===== config.mk =====
export PLATFORM = ihp-sg13g2
export DESIGN_NAME = alu_share_arbiter
export DESIGN_NICKNAME = d
export VERILOG_FILES = /design/src/rtl/alu_share_arbiter.sv
export SDC_FILE = /design/constraint.sdc
export NUM_CORES = 1
export LEC_CHECK = 0
export ABC_CLOCK_PERIOD_IN_PS = 1300
export BUFFER_PORTS_ARGS = -buffer_cell sg13g2_buf_2
export CAP_MARGIN = 15
export CORE_UTILIZATION = 48
export CTS_BUF_LIST = sg13g2_buf_16
export DETAILED_ROUTE_END_ITERATION = 8
export HOLD_SLACK_MARGIN = 0.02
export PLACE_DENSITY = 0.87
export SLEW_MARGIN = 20
export SYNTH_ARGS = -nofsm -noshare
export SYNTH_HDL_FRONTEND = slang
export SYNTH_SLANG_ARGS = --single-unit

===== constraint.sdc =====
create_clock -name clk -period 1.3 [get_ports clk]
set_input_delay 0.065 -clock clk [delete_from_list [all_inputs] [get_ports clk]]
set_output_delay 0.065 -clock clk [all_outputs]
set_load 0.03 [all_outputs]

===== src/rtl/alu_share_arbiter.sv =====
// rtl/alu_share_arbiter.sv - round-robin sharing of one combinational ALU between two requesters
// Registered operands toward the ALU, registered result and valid/ready response toward the consumer.
module alu_share_arbiter #(
    parameter int WIDTH   = 32,
    parameter int ALU_LAT = 1,
    parameter int CNT_W   = 16
) (
    input  logic             clk,
    input  logic             clrn,
    input  logic             req0_valid,
    output logic             req0_ready,
    input  logic [WIDTH-1:0] req0_a,
    input  logic [WIDTH-1:0] req0_b,
    input  logic [3:0]       req0_aluc,
    input  logic             req1_valid,
    output logic             req1_ready,
    input  logic [WIDTH-1:0] req1_a,
    input  logic [WIDTH-1:0] req1_b,
    input  logic [3:0]       req1_aluc,
    output logic [WIDTH-1:0] alu_a,
    output logic [WIDTH-1:0] alu_b,
    output logic [3:0]       alu_aluc,
    input  logic [WIDTH-1:0] alu_s,
    input  logic             alu_z,
    output logic             rsp_valid,
    input  logic             rsp_ready,
    output logic             rsp_id,
    output logic [WIDTH-1:0] rsp_s,
    output logic             rsp_z,
    output logic             busy,
    output logic [CNT_W-1:0] op_count
);

    localparam int LAT_W = (ALU_LAT > 1) ? $clog2(ALU_LAT) : 1;

    typedef enum logic [1:0] {S_IDLE, S_EXEC, S_RESP} state_t;

    state_t             state_q, state_d;
    logic               rr_ptr_q, rr_ptr_d;
    logic               id_q, id_d;
    logic [LAT_W-1:0]   lat_cnt_q, lat_cnt_d;
    logic [WIDTH-1:0]   alu_a_q, alu_a_d;
    logic [WIDTH-1:0]   alu_b_q, alu_b_d;
    logic [3:0]         alu_aluc_q, alu_aluc_d;
    logic               rsp_valid_q, rsp_valid_d;
    logic [WIDTH-1:0]   rsp_s_q, rsp_s_d;
    logic               rsp_z_q, rsp_z_d;
    logic [CNT_W-1:0]   op_count_q, op_count_d;
    logic               grant;

    always_ff @(posedge clk or negedge clrn) begin
        if (!clrn) begin
            state_q     <= S_IDLE;
            rr_ptr_q    <= 1'b0;
            id_q        <= 1'b0;
            lat_cnt_q   <= '0;
            alu_a_q     <= '0;
            alu_b_q     <= '0;
            alu_aluc_q  <= '0;
            rsp_valid_q <= 1'b0;
            rsp_s_q     <= '0;
            rsp_z_q     <= 1'b0;
            op_count_q  <= '0;
        end else begin
            state_q     <= state_d;
            rr_ptr_q    <= rr_ptr_d;
            id_q        <= id_d;
            lat_cnt_q   <= lat_cnt_d;
            alu_a_q     <= alu_a_d;
            alu_b_q     <= alu_b_d;
            alu_aluc_q  <= alu_aluc_d;
            rsp_valid_q <= rsp_valid_d;
            rsp_s_q     <= rsp_s_d;
            rsp_z_q     <= rsp_z_d;
            op_count_q  <= op_count_d;
        end
    end

    always_comb begin
        state_d     = state_q;
        rr_ptr_d    = rr_ptr_q;
        id_d        = id_q;
        lat_cnt_d   = lat_cnt_q;
        alu_a_d     = alu_a_q;
        alu_b_d     = alu_b_q;
        alu_aluc_d  = alu_aluc_q;
        rsp_valid_d = rsp_valid_q;
        rsp_s_d     = rsp_s_q;
        rsp_z_d     = rsp_z_q;
        op_count_d  = op_count_q;

        // A lone requester wins outright; contention goes to the round-robin pointer.
        grant = (req0_valid & req1_valid) ? rr_ptr_q : req1_valid;
        // Gated by clrn so every output reads 0 while reset is held.
        req0_ready = clrn & (state_q == S_IDLE) & req0_valid & ~grant;
        req1_ready = clrn & (state_q == S_IDLE) & req1_valid & grant;

        case (state_q)
            S_IDLE: begin
                if (req0_ready | req1_ready) begin
                    alu_a_d    = grant ? req1_a : req0_a;
                    alu_b_d    = grant ? req1_b : req0_b;
                    alu_aluc_d = grant ? req1_aluc : req0_aluc;
                    id_d       = grant;
                    lat_cnt_d  = LAT_W'(ALU_LAT - 1);
                    state_d    = S_EXEC;
                end
            end
            S_EXEC: begin
                if (lat_cnt_q != '0) begin
                    lat_cnt_d = lat_cnt_q - 1'b1;
                end else begin
                    rsp_s_d     = alu_s;
                    rsp_z_d     = alu_z;
                    rsp_valid_d = 1'b1;
                    state_d     = S_RESP;
                end
            end
            S_RESP: begin
                if (rsp_ready) begin
                    rsp_valid_d = 1'b0;
                    op_count_d  = op_count_q + 1'b1;
                    rr_ptr_d    = ~id_q;
                    state_d     = S_IDLE;
                end
            end
            default: state_d = S_IDLE;
        endcase
    end

    assign alu_a     = alu_a_q;
    assign alu_b     = alu_b_q;
    assign alu_aluc  = alu_aluc_q;
    assign rsp_valid = rsp_valid_q;
    assign rsp_id    = id_q;
    assign rsp_s     = rsp_s_q;
    assign rsp_z     = rsp_z_q;
    assign busy      = (state_q != S_IDLE);
    assign op_count  = op_count_q;

endmodule


# ---- After elaboration in Yosys (flattened, before gate mapping)
# Index checks and enable logic that the tools add are counted.
dict set report op_classes {
  n_addsub 2
  eq_ne 5
  n_mux 14
  bitwise_logic 10
  reduce_logical 10
}
# op count
set ops {}
lappend ops {{$mux 32} 2}
lappend ops {{$add 16x1->16 const B} 1}
lappend ops {{$reduce_and 2->1} 4}
lappend ops {{$and 1x1->1} 6}
lappend ops {{$mux 2} 3}
lappend ops {{$pmux 2 s3} 1}
lappend ops {{$reduce_and 3->1} 2}
lappend ops {{$reduce_bool 2->1} 3}
lappend ops {{$mux 1} 5}
lappend ops {{$mux 4} 1}
lappend ops {{$ne 2x2->1 const B} 2}
lappend ops {{$pmux 1 s2} 2}
lappend ops {{$not 1->1} 3}
lappend ops {{$eq 2x1->1 const B} 1}
lappend ops {{$eq 2x2->1 const B} 1}
lappend ops {{$logic_not 2->1} 1}
lappend ops {{$ne 2x1->1 const B} 1}
lappend ops {{$or 1x1->1} 1}
lappend ops {{$sub 1x1->1 const B} 1}
dict set report word_totals {
  regBits 123
  inputBits 174
  output_inout_bits 122
  word_cells 52
}

# ---- Depth between registers and ports, before layout
# Gate-level depths: netlist (run 1).
dict set report logic_depth {
  depth_word 7
  ltp_mapped 7
  ltp_nobuf 4
}

# ---- Worst setup path after synthesis (run 1)
# Ideal clock, no wire load.
dict set report synth_path {
  path_type {flip-flop to flip-flop}
  startpoint {register op_count_q[5], in the netlist op_count[5]}
  endpoint {register op_count_q[14], in the netlist op_count[14]}
  setup_ns 0.126
  arrival_time_ns 0.989
  required_ns 1.174
  path_slack_ns 0.185
  stages_incl_launch_ff 6
  n_path_buf 1
  period_less_slack_ns 1.115
  path_cell_list {dfrbpq_1 > and4_1 > buf_2 > and4_2 > nand4_1 > xnor2_1}
}
dict set report synth_via {
  elab_chain_cells 1
}
# item line
set synth_rtl {}
lappend synth_rtl {{from (decl)} 48} ;# logic [CNT_W-1:0] op_count_q, op_count_d;
lappend synth_rtl {{from (signal assigned)} 75} ;# op_count_q <= op_count_d;
lappend synth_rtl {{$add 16x1->16} 122} ;# op_count_d = op_count_q + 1'b1;
# No other way between the ends.
# A chain may end at the register's enable or synchronous reset.

# ---- Final worst setup path (run 1)
dict set report layout_path {
  startpoint {register state_q[1]}
  endpoint {register alu_b_q[15], in the netlist alu_b[15]}
}
dict set report layout_via {
  elab_chain_cells 6
  word_cells_on_any_way 8
  classes_between {bitwise (6); reduce/logical (2)}
}
# item line
set layout_rtl {}
lappend layout_rtl {{from (decl)} 38} ;# state_t state_q, state_d;
lappend layout_rtl {{from (signal assigned)} 65} ;# state_q <= state_d;
lappend layout_rtl {{$logic_not 2->1 (*)} {95, 96, 98}}
lappend layout_rtl {{$and 1x1->1} {95, 96}}
lappend layout_rtl {{$and 1x1->1 (on tied branches) (2 in a row)} {95, 96}}
lappend layout_rtl {{$or 1x1->1} 100} ;# if (req0_ready | req1_ready) begin
lappend layout_rtl {{$reduce_and 2->1 (no line) (*)} --}
lappend layout_rtl {{to (signal assigned)} 70} ;# alu_b_q <= alu_b_d;
lappend layout_rtl {{to (decl)} 43} ;# logic [WIDTH-1:0] alu_b_q, alu_b_d;
# Mark *: on every way between the ends. The rest lies on a longest branch, timed or not.

==> results of run 1 <==
## state kept, by name (all words and copies together), names as in the netlist
| name | flops |
|---|---|
| rr_ptr_q | 1 |
| alu_b | 32 |
| op_count | 16 |
| alu_a | 32 |
| rsp_z | 1 |
| state_q | 2 |
| alu_aluc | 4 |
| rsp_id | 1 |
| rsp_valid | 1 |
| rsp_s | 32 |
## worst min-delay path by stage
| stage | from | end | cells after the start |
|---|---|---|---|
| after floorplan | clrn | alu_a[0] | 0 |
| after global placement | alu_s[29] | rsp_s[29] | 2 |
| after detailed placement | alu_s[29] | rsp_s[29] | 2 |
| after CTS | req0_b[12] | alu_b[12] | 3 |
| after global routing | req0_b[3] | alu_b[3] | 3 |
| final | req0_b[2] | alu_b[2] | 3 |
## timing repair
item,4_1_cts,5_1_grt
setup endpoints to repair,0,6
hold buffers,34,0
setup buffers,0,4
hold endpoints to repair,34,0
resized for setup,0,2
## per-stage QoR
stage	util, %	instances	cell area, sq um
5_1_grt	78.3	794	15700
6_report	78.3	794	15700
3_5_place_dp	64.1	701	12900
3_3_place_gp	64.1	701	12900
2_1_floorplan	-	374	9970
4_1_cts	78.1	790	15700
## tightest hold or removal path, cell delays in order
cell and delay, ps:
buf_2 50, mux2_1 80, mux2_1 90
## cells by family after synthesis
| kind of cell | Yosys count | synth area share [%] |
|---|---|---|
| XOR/XNOR | 16 | 2.33 |
| flip-flops | 122 | 60.0 |
| AO/OA/AOI/OAI | 5 | 0.492 |
| AND/OR/NAND/NOR | 33 | 3.22 |
| multiplexers | 169 | 30.8 |
| buffers and inverters | 29 | 3.22 |
## area by class of cell
cell class,instances,area [sq um]
sequential,122,5980
fill,655,4350
timing repair buffer,388,3790
multi-input combinational,223,3670
clock buffer,49,2220
clock inverter,6,32.7
inverter,6,32.7
## per-layer routing
layer   vias to the layer above  global-route usage, %  part of all wire, %
Metal4                        0                  0.661                  3.3
Metal2                     2258                   31.8                   56
Metal5                        -                      0                    0
Metal3                      135                   17.1                   40
Metal1                     2270                      -                    -
## where the power goes
group | internal (W) | switching, W
logic | 0.00227 | 0.00291
clock network | 0.00546 | 0.00184
registers | 0.00732 | 0.000685
## layout by cell type (no fill, tap or decap), types with 3 or more instances in the layout
cell type,count
buf_8,4
buf_16,49
inv_1,12
xor2_1,3
nand3_1,6
nand2_1,6
buf_4,6
xnor2_1,13
dfrbpq_1,122
mux2_1,169
buf_1,39
buf_2,305
nand4_1,4
dlygate4sd3_1,34
nor2_1,3
==> out/metrics.yaml, run 1 <==
status: "complete, but fails checks"
violations: "max-fanout violations"
viasPerCell: 5.87
dp_slack_ps: 108
dieWidth_microns: 179
drv_fanout: 1
yosys.area.top_type_share_pct: 60.0
vias: 4663
taps: 0
grt_first_pass_wirelength_microns: 41700
hold_viol: 0
dieArea_sq_um: 32100
worstMarginPinSlew_ps: 239
synth_area_sq_um: 9970
hold_ws_ps: 70.7
hold_class: "in2reg"
areaGrowthSynthToFinish_pct: 57.7
tns_ps: 0
fin_crit_ps: 1210
drive_gt1_share_pct: 46.3
grt_remaining_overflow: 0
path_cells: "nor2_2, nand2_2, or2_1, buf_4, buf_2, mux2_1"
fin_skew_ps: 8.86
dieHeight_microns: 179
grt_max_degree: 17
wire_per_inst_microns: 37.3
vdd_drop_max_mv: 20.1
synthFlopType: "dfrbpq_1"
cp_num_buf_inv: 2
dr.pass1.iters: 5
syn-instance-count: 374
r2r_cells: 6
r2r-start: "state_q[1]"
ys_top_cells_by_count: "mux2_1 (169), dfrbpq_1 (122), xnor2_1 (13)"
cts.sinks: 122
seq_area_frac_synth_pct: 60.0
reg2reg_slack_ps: 90
worstPathMaxFanout: 7
antenna_found_initial: 0
grt_usage_pct: 12.0
end_kind: "flip-flop"
synth_most_common_cell: "mux2_1"
avgSynthCellArea_sq_um: 26.6
synth_top_area_cell: "dfrbpq_1"
crit_end: "alu_b[15]"
path_depth: 6
fmax_mhz: 826
critPathKind: "reg2reg"
drc: 0
yosys_register_bits: 122
required_ps: 1460
finalSetupViolCount: 0
grt_pass1_vias: 4972
core_area_sq_um: 20100
ys_types: 27
path_clk_slew_ps: 20
num-nets-final: 964
power_density_nw_per_um2: 1300
drt_first_iter_violations: 302
maxCapViolations: 0
slew_viol_final: 0
cp-startpoint: "state_q[1]"
clock_latency_ps: 280
wl_metal4_microns: 973
path_delay_family: "simple AND/OR/NAND/NOR gates"
wirelength_microns: 29600
synth_fp_nets: 548
period_share_pct: 93.2
relSlewSlack_pct: 90.5
cts.htree.levels: 5
postRouteAntennaNets: 0
crit_path_max_incr_delay_ps: 240
route.metal3.wl_microns: 12000
yosys_warnings: 1
ioPinCount: 296
clock_path_buffers: 3
cpMaxStageDelayCell: "dfrbpq_1"
cts-buffers-inserted: 49
numPortBuffers: 295
p_total_w: 0.0205
start_kind: "flip-flop"
cts_tree: "built"
place_congestion: 0.609
metal2_length_microns: 16700
cts_root_buffer: "buf_16"
antenna_cells: 0
dp_hpwl_microns: 19900
cp.arrival_ps: 1370
r2r_end: "alu_b[15]"
worst_slack_ps: 89.0
ys_top_cells_by_area: "dfrbpq_1 (60%), mux2_1 (31%), xnor2_1 (1.9%)"
num_rows: 37
initial_core_util_pct: 49.7
grt_setup_unrepaired: "false"
power_leakage_nw: 470
No activity file was read; power rests on OpenSTA's default activity.
==> run 2, diff against run 1 <==
--- a/config.mk
+++ b/config.mk
@@ -5,14 +5,14 @@
 export SDC_FILE = /design/constraint.sdc
 export NUM_CORES = 1
 export LEC_CHECK = 0
-export ABC_CLOCK_PERIOD_IN_PS = 1300
+export ABC_CLOCK_PERIOD_IN_PS = 1500
 export BUFFER_PORTS_ARGS = -buffer_cell sg13g2_buf_2
 export CAP_MARGIN = 15
-export CORE_UTILIZATION = 48
+export CORE_UTILIZATION = 51
 export CTS_BUF_LIST = sg13g2_buf_16
 export DETAILED_ROUTE_END_ITERATION = 8
 export HOLD_SLACK_MARGIN = 0.02
-export PLACE_DENSITY = 0.87
+export PLACE_DENSITY = 0.91
 export SLEW_MARGIN = 20
 export SYNTH_ARGS = -nofsm -noshare
 export SYNTH_HDL_FRONTEND = slang
==> constraint.sdc (replaced) <==
create_clock -name clk -period 1.5 [get_ports clk]
set_input_delay 0.075 -clock clk [delete_from_list [all_inputs] [get_ports clk]]
set_output_delay 0.075 -clock clk [all_outputs]
set_load 0.03 [all_outputs]
==> out/metrics.yaml, run 2 (synthesized netlist as in run 1, its figures left out) <==
drv_fanout: 1  # unchanged
dieHeight_microns: 175  # was 179 microns
finalSetupViolCount: 0  # unchanged
fmax_mhz: 768
start_kind: "input port"  # was flip-flop
vdd_drop_max_mv: 19.3  # was 20.1 mV
grt_max_degree: 17  # unchanged
route.metal3.wl_microns: 12700  # was 12,000 microns
cts-buffers-inserted: 49  # unchanged
critPathKind: "in2reg"  # was reg2reg
wl_metal4_microns: 1230  # was 973 microns
clock_path_buffers: 3  # unchanged
cts_setup_buffers: 0  # unchanged
dp.cells: 700  # was 701
initial_core_util_pct: 52.6  # was 49.7%
status: "complete, but fails checks"  # unchanged
cts.htree.levels: 5  # unchanged
hold_viol: 0  # unchanged
p_total_w: 0.0177  # was 0.0205 W
drt_first_iter_violations: 219  # was 302
drc: 0  # unchanged
clock_latency_ps: 280  # about the same
use_metal2_pct: 30.6  # was 31.8%
path_clk_slew_ps: 20  # about the same
relSlewSlack_pct: 89.1  # was 90.5%
grt_usage_pct: 12.4  # was 12.0%
cp.arrival_ps: 1450  # was 1370 ps
power_leakage_nw: 399  # was 470 nW
fin_crit_ps: 1300
dieArea_sq_um: 30600  # was 32,100 sq um
cts_tree: "built"  # unchanged
dieWidth_microns: 175  # was 179 microns
worstMarginPinSlew_ps: 275  # was 239 ps
violations: "max-fanout violations"  # unchanged
busiest_layer: "Metal2"  # unchanged
slew_viol_final: 0  # unchanged
period_share_pct: 86.8
cts_root_buffer: "buf_16"  # unchanged
postRouteAntennaNets: 0  # unchanged
seq_area_sq_um: 5980  # unchanged
stdcell_count: 788  # was 794
wire_per_inst_microns: 36.9  # was 37.3 microns
layout_commonest_cell: "buf_2"  # unchanged
antenna_found_initial: 0  # unchanged
grt_pass1_vias: 4975  # was 4,972
metal2_length_microns: 15200  # was 16,700 microns
place_area_sq_um: 12800  # was 12,900 sq um
numPortBuffers: 295  # unchanged
grt_setup_unrepaired: "false"  # unchanged
ioPinCount: 296  # unchanged
tns_ps: 0  # unchanged
vias: 4634  # was 4,663
num-nets-final: 958  # was 964
hold_class: "in2reg"  # unchanged
viasPerCell: 5.88  # was 5.87
drive_gt1_share_pct: 45.2  # was 46.3%
power_density_nw_per_um2: 1130  # was 1300 nW/um^2
maxCapViolations: 0  # unchanged
nFillCells: 588  # was 655
dr.pass1.iters: 4  # was 5
grt_first_pass_wirelength_microns: 40800  # was 41,700 microns
final_area_sq_um: 15600  # was 15,700 sq um
antenna_cells: 0  # unchanged
place_congestion: 0.631  # was 0.609
metal4_usage_pct: 1.26  # was 0.661%
wirelength_microns: 29100  # was 29,600 microns
required_ps: 1650  # was 1460 ps
final_cell_mix: "buf_2 (301), mux2_1 (169), dfrbpq_1 (122), buf_16 (49), buf_1 (46)"  # was buf_2 (305), mux2_1 (169), dfrbpq_1 (122), buf_16 (49), buf_1 (39)
areaGrowthSynthToFinish_pct: 56.3  # was 57.7%
use_metal3_pct: 19.0  # was 17.1%
fin_skew_ps: 8.90  # was 8.86 ps
num_rows: 36  # was 37
core_area_sq_um: 18900  # was 20,100 sq um
hold_ws_ps: 69.6  # was 70.7 ps
grt_remaining_overflow: 0  # unchanged
multiInputGateArea_sq_um: 3670  # unchanged
end_kind: "flip-flop"  # unchanged
worstPathMaxFanout: 8  # was 7
taps: 0  # unchanged
dp_hpwl_microns: 20000  # was 19,900 microns
cts.sinks: 122  # unchanged
## run 2: critical path, cell delays in order
cell and delay, ps:
dlygate4sd3_1 360, buf_2 100, nand3b_1 150, nor3_2 200, buf_1 210, nand4_1 210
xnor2_1 150
## run 2: layout make-up
cell class / count / share of cell area [%]
Clock buffer: 49 / 14.3
Inverter: 6 / 0.210
Sequential cell: 122 / 38.4
Clock inverter: 6 / 0.210
Timing Repair Buffer: 382 / 23.4
Multi-Input combinational cell: 223 / 23.6
## run 2: final timing paths
| path | startpoint | endpoint | slack, ps | cells past startpoint |
|---|---|---|---|---|
| worst max register to register | state_q[1] | op_count[7] | 210 | 5 |
| worst min register to register | op_count[9] | op_count[9] | 290 | 1 |
| worst min-delay path | alu_s[16] | rsp_s[16] | 70 | 2 |
| max in group asynchronous | clrn | rsp_s[31] | 680 | 4 |
| worst max-delay path | rsp_ready | op_count[7] | 200 | 7 |
| min in group asynchronous | clrn | alu_b[16] | 210 | 2 |
## run 2: repair_timing
item | in CTS | in global routing
hold buffers | 32 | 1
endpoints found under the hold margin | 32 | 1
endpoints found under the setup margin | 0 | 0
resized for setup | 0 | 0
## run 2: layer usage
| layer | up-vias | part of all wire (%) |
|---|---|---|
| Metal5 | - | 0.024 |
| Metal4 | 4 | 4.2 |
| Metal3 | 144 | 44 |
| Metal2 | 2231 | 52 |
| Metal1 | 2255 | - |
## run 2: through the flow
step	setup slack, ps	util [%]
3_5_place_dp	171	67.5
5_1_grt	122	82.2
3_3_place_gp	206	67.5
6_report	198	82.2
4_1_cts	203	82.1
2_1_floorplan	385	-
## run 2: report_power, final
group / switching (W) / internal, W
Clock: 0.00159 / 0.00473
Combinational: 0.00249 / 0.00192
Sequential: 0.000597 / 0.00634
==> run 3, diff against run 2 <==
--- a/config.mk
+++ b/config.mk
@@ -8,6 +8,7 @@
 export ABC_CLOCK_PERIOD_IN_PS = 1500
 export BUFFER_PORTS_ARGS = -buffer_cell sg13g2_buf_2
 export CAP_MARGIN = 15
+export CORE_ASPECT_RATIO = 0.9
 export CORE_UTILIZATION = 51
 export CTS_BUF_LIST = sg13g2_buf_16
 export DETAILED_ROUTE_END_ITERATION = 8
==> constraint.sdc (replaced) <==
create_clock -name clk -period 1.5 [get_ports clk]
set_input_delay 0.3 -clock clk [delete_from_list [all_inputs] [get_ports clk]]
set_output_delay 0.3 -clock clk [all_outputs]
set_load 0.03 [all_outputs]
==> out/metrics.yaml, run 3 (synthesized netlist as in run 1, its figures left out) <==
dp_hpwl_microns: 20000  # about the same
dieArea_sq_um: 30600  # about the same
start_kind: "flip-flop"  # was input port
worstMarginPinSlew_ps: 242  # was 275 ps
reg2reg_slack_ps: 240  # was 210 ps
wirelength_microns: 26600  # was 29,100 microns
utilization_pct: 80.0  # was 82.2%
drive_gt1_share_pct: 48.1  # was 45.2%
place_congestion: 0.627  # was 0.631
numPortBuffers: 295  # unchanged
postRouteAntennaNets: 0  # unchanged
cp.arrival_ps: 1080  # was 1450 ps
cts_resized: 0  # unchanged
dieHeight_microns: 168  # was 175 microns
cts_root_buffer: "buf_16"  # unchanged
hold_class: "in2reg"  # unchanged
grt_usage_pct: 11.4  # was 12.4%
drt_first_iter_violations: 185  # was 219
netSwitchingFraction_pct: 25.9  # was 26.5%
cts_setup_buffers: 0  # unchanged
relSlewSlack_pct: 90.3  # was 89.1%
finalSetupViolCount: 0  # unchanged
slew_viol_final: 0  # unchanged
required_ps: 1200  # was 1650 ps
stdcell_count: 754  # was 788
path_clk_slew_ps: 20  # about the same
nFillCells: 619  # was 588
dieWidth_microns: 182  # was 175 microns
p_seq_share_pct: 39.4  # was 39.3%
cts.sinks: 122  # unchanged
switchingPower_w: 0.00453  # was 0.00468 W
taps: 0  # unchanged
initial_core_util_pct: 52.8  # was 52.6%
grt_max_degree: 17  # unchanged
dr.pass1.iters: 4  # unchanged
vias: 4267  # was 4,634
areaGrowthSynthToFinish_pct: 51.5  # was 56.3%
clock_latency_ps: 280  # about the same
combPwrFrac_pct: 24.8  # was 24.9%
final_cell_mix: "buf_2 (301), mux2_1 (169), dfrbpq_1 (122), buf_16 (49), buf_1 (38)"  # was buf_2 (301), mux2_1 (169), dfrbpq_1 (122), buf_16 (49), buf_1 (46)
r2r_cells: 5  # unchanged
fmax_mhz: 722  # was 768 MHz
status: "complete, but fails checks"  # unchanged
end_kind: "output pin"  # was flip-flop
num_rows: 34  # was 36
core_area_sq_um: 18900  # about the same
tns_ps: 0  # unchanged
ioPinCount: 296  # unchanged
seq_area_sq_um: 5980  # unchanged
dp.cells: 699  # was 700
wire_per_inst_microns: 35.3  # was 36.9 microns
grt_remaining_overflow: 0  # unchanged
r2r_end: "op_count[14]"  # was op_count[7]
cts_tree: "built"  # unchanged
power_leakage_nw: 413  # was 399 nW
cts.hold.buffers_added: 0  # was 32
antenna_cells: 0  # unchanged
maxCapViolations: 0  # unchanged
power_frac_clock_pct: 35.8  # about the same
drv_fanout: 1  # unchanged
period_share_pct: 92.3  # was 86.8%
grt_setup_unrepaired: "false"  # unchanged
r2r-start: "state_q[1]"  # unchanged
cts-buffers-inserted: 49  # unchanged
layout_commonest_cell: "buf_2"  # unchanged
viasPerCell: 5.66  # was 5.88
cts.htree.levels: 5  # unchanged
hold_ws_ps: 219  # was 69.6 ps
place_area_sq_um: 12800  # about the same
fin_crit_ps: 1380  # was 1300 ps
worstPathMaxFanout: 8  # unchanged
clock_path_buffers: 3  # unchanged
multiInputGateArea_sq_um: 3670  # unchanged
violations: "max-fanout violations"  # unchanged
critPathKind: "reg2out"  # was in2reg
drc: 0  # unchanged
final_area_sq_um: 15100  # was 15,600 sq um
num-nets-final: 924  # was 958
grt_pass1_vias: 4761  # was 4,975
p_int_w: 0.0130  # about the same
hold_viol: 0  # unchanged
fin_skew_ps: 8.01  # was 8.90 ps
antenna_found_initial: 0  # unchanged
grt_first_pass_wirelength_microns: 38900  # was 40,800 microns
crit_end: "req0_ready"  # was op_count[7]
cp-startpoint: "rr_ptr_q"  # was rsp_ready
power_density_nw_per_um2: 1160  # was 1130 nW/um^2
vdd_drop_max_mv: 9.59  # was 19.3 mV
==> run 3: changes by cell type in the layout (fill, tap and decap cells not counted), sizes merged <==
cell,delta
buf,-1
dlygate4sd3,-33
==> run 3: how the worst min path moves through the flow <==
| stage | start | end | slack (ps) | cells after the start |
|---|---|---|---|---|
| final | alu_s[22] | rsp_s[22] | 220 | 2 |
| after CTS | alu_s[22] | rsp_s[22] | 200 | 2 |
| after global routing | alu_s[14] | rsp_s[14] | 190 | 2 |
| after detailed placement | op_count[15] | op_count[15] | 280 | 1 |
| after floorplan | rr_ptr_q | rr_ptr_q | 260 | 2 |
| after global placement | op_count[15] | op_count[15] | 270 | 1 |
==> run 3: final cells by class <==
cell class,instances,share of cell area [%]
repair buffers,348,21.0
clock inverters,6,0.216
inverters,6,0.216
flip-flops and latches,122,39.6
multi-input cells,223,24.3
clock buffers,49,14.7
==> run 3: power groups by stage <==
stage / combinational (W) / clock (W) / sequential, W
2_1_floorplan: 0.00133 / 0 / 0.00807
3_3_place_gp: 0.00421 / 0 / 0.00684
3_5_place_dp: 0.00430 / 0 / 0.00688
4_1_cts: 0.00435 / 0.00628 / 0.00691
5_1_grt: 0.00454 / 0.00645 / 0.00701
6_report: 0.00433 / 0.00627 / 0.00690
==> run 3: through the flow <==
stage | total power (W) | setup WS, ps
CTS | 0.0175 | 95.5
global placement | 0.0110 | 108
global route | 0.0180 | 43.2
finish | 0.0175 | 116
detailed placement | 0.0112 | 59.5
floorplan | 0.00940 | 289
==> run 3: metal layers <==
layer,global-route usage [%],up-vias,wire (microns)
Metal1,-,2196,-
Metal5,0,-,65
Metal4,0,2,260
Metal3,18.6,53,12200
Metal2,28.1,2016,14000
==> run 3: critical path, stage by stage, from the launching register on <==
cell and delay, ps:
dfrbpq_1 190, o21ai_1 190, buf_8 150, nor2b_1 130, buf_2 150
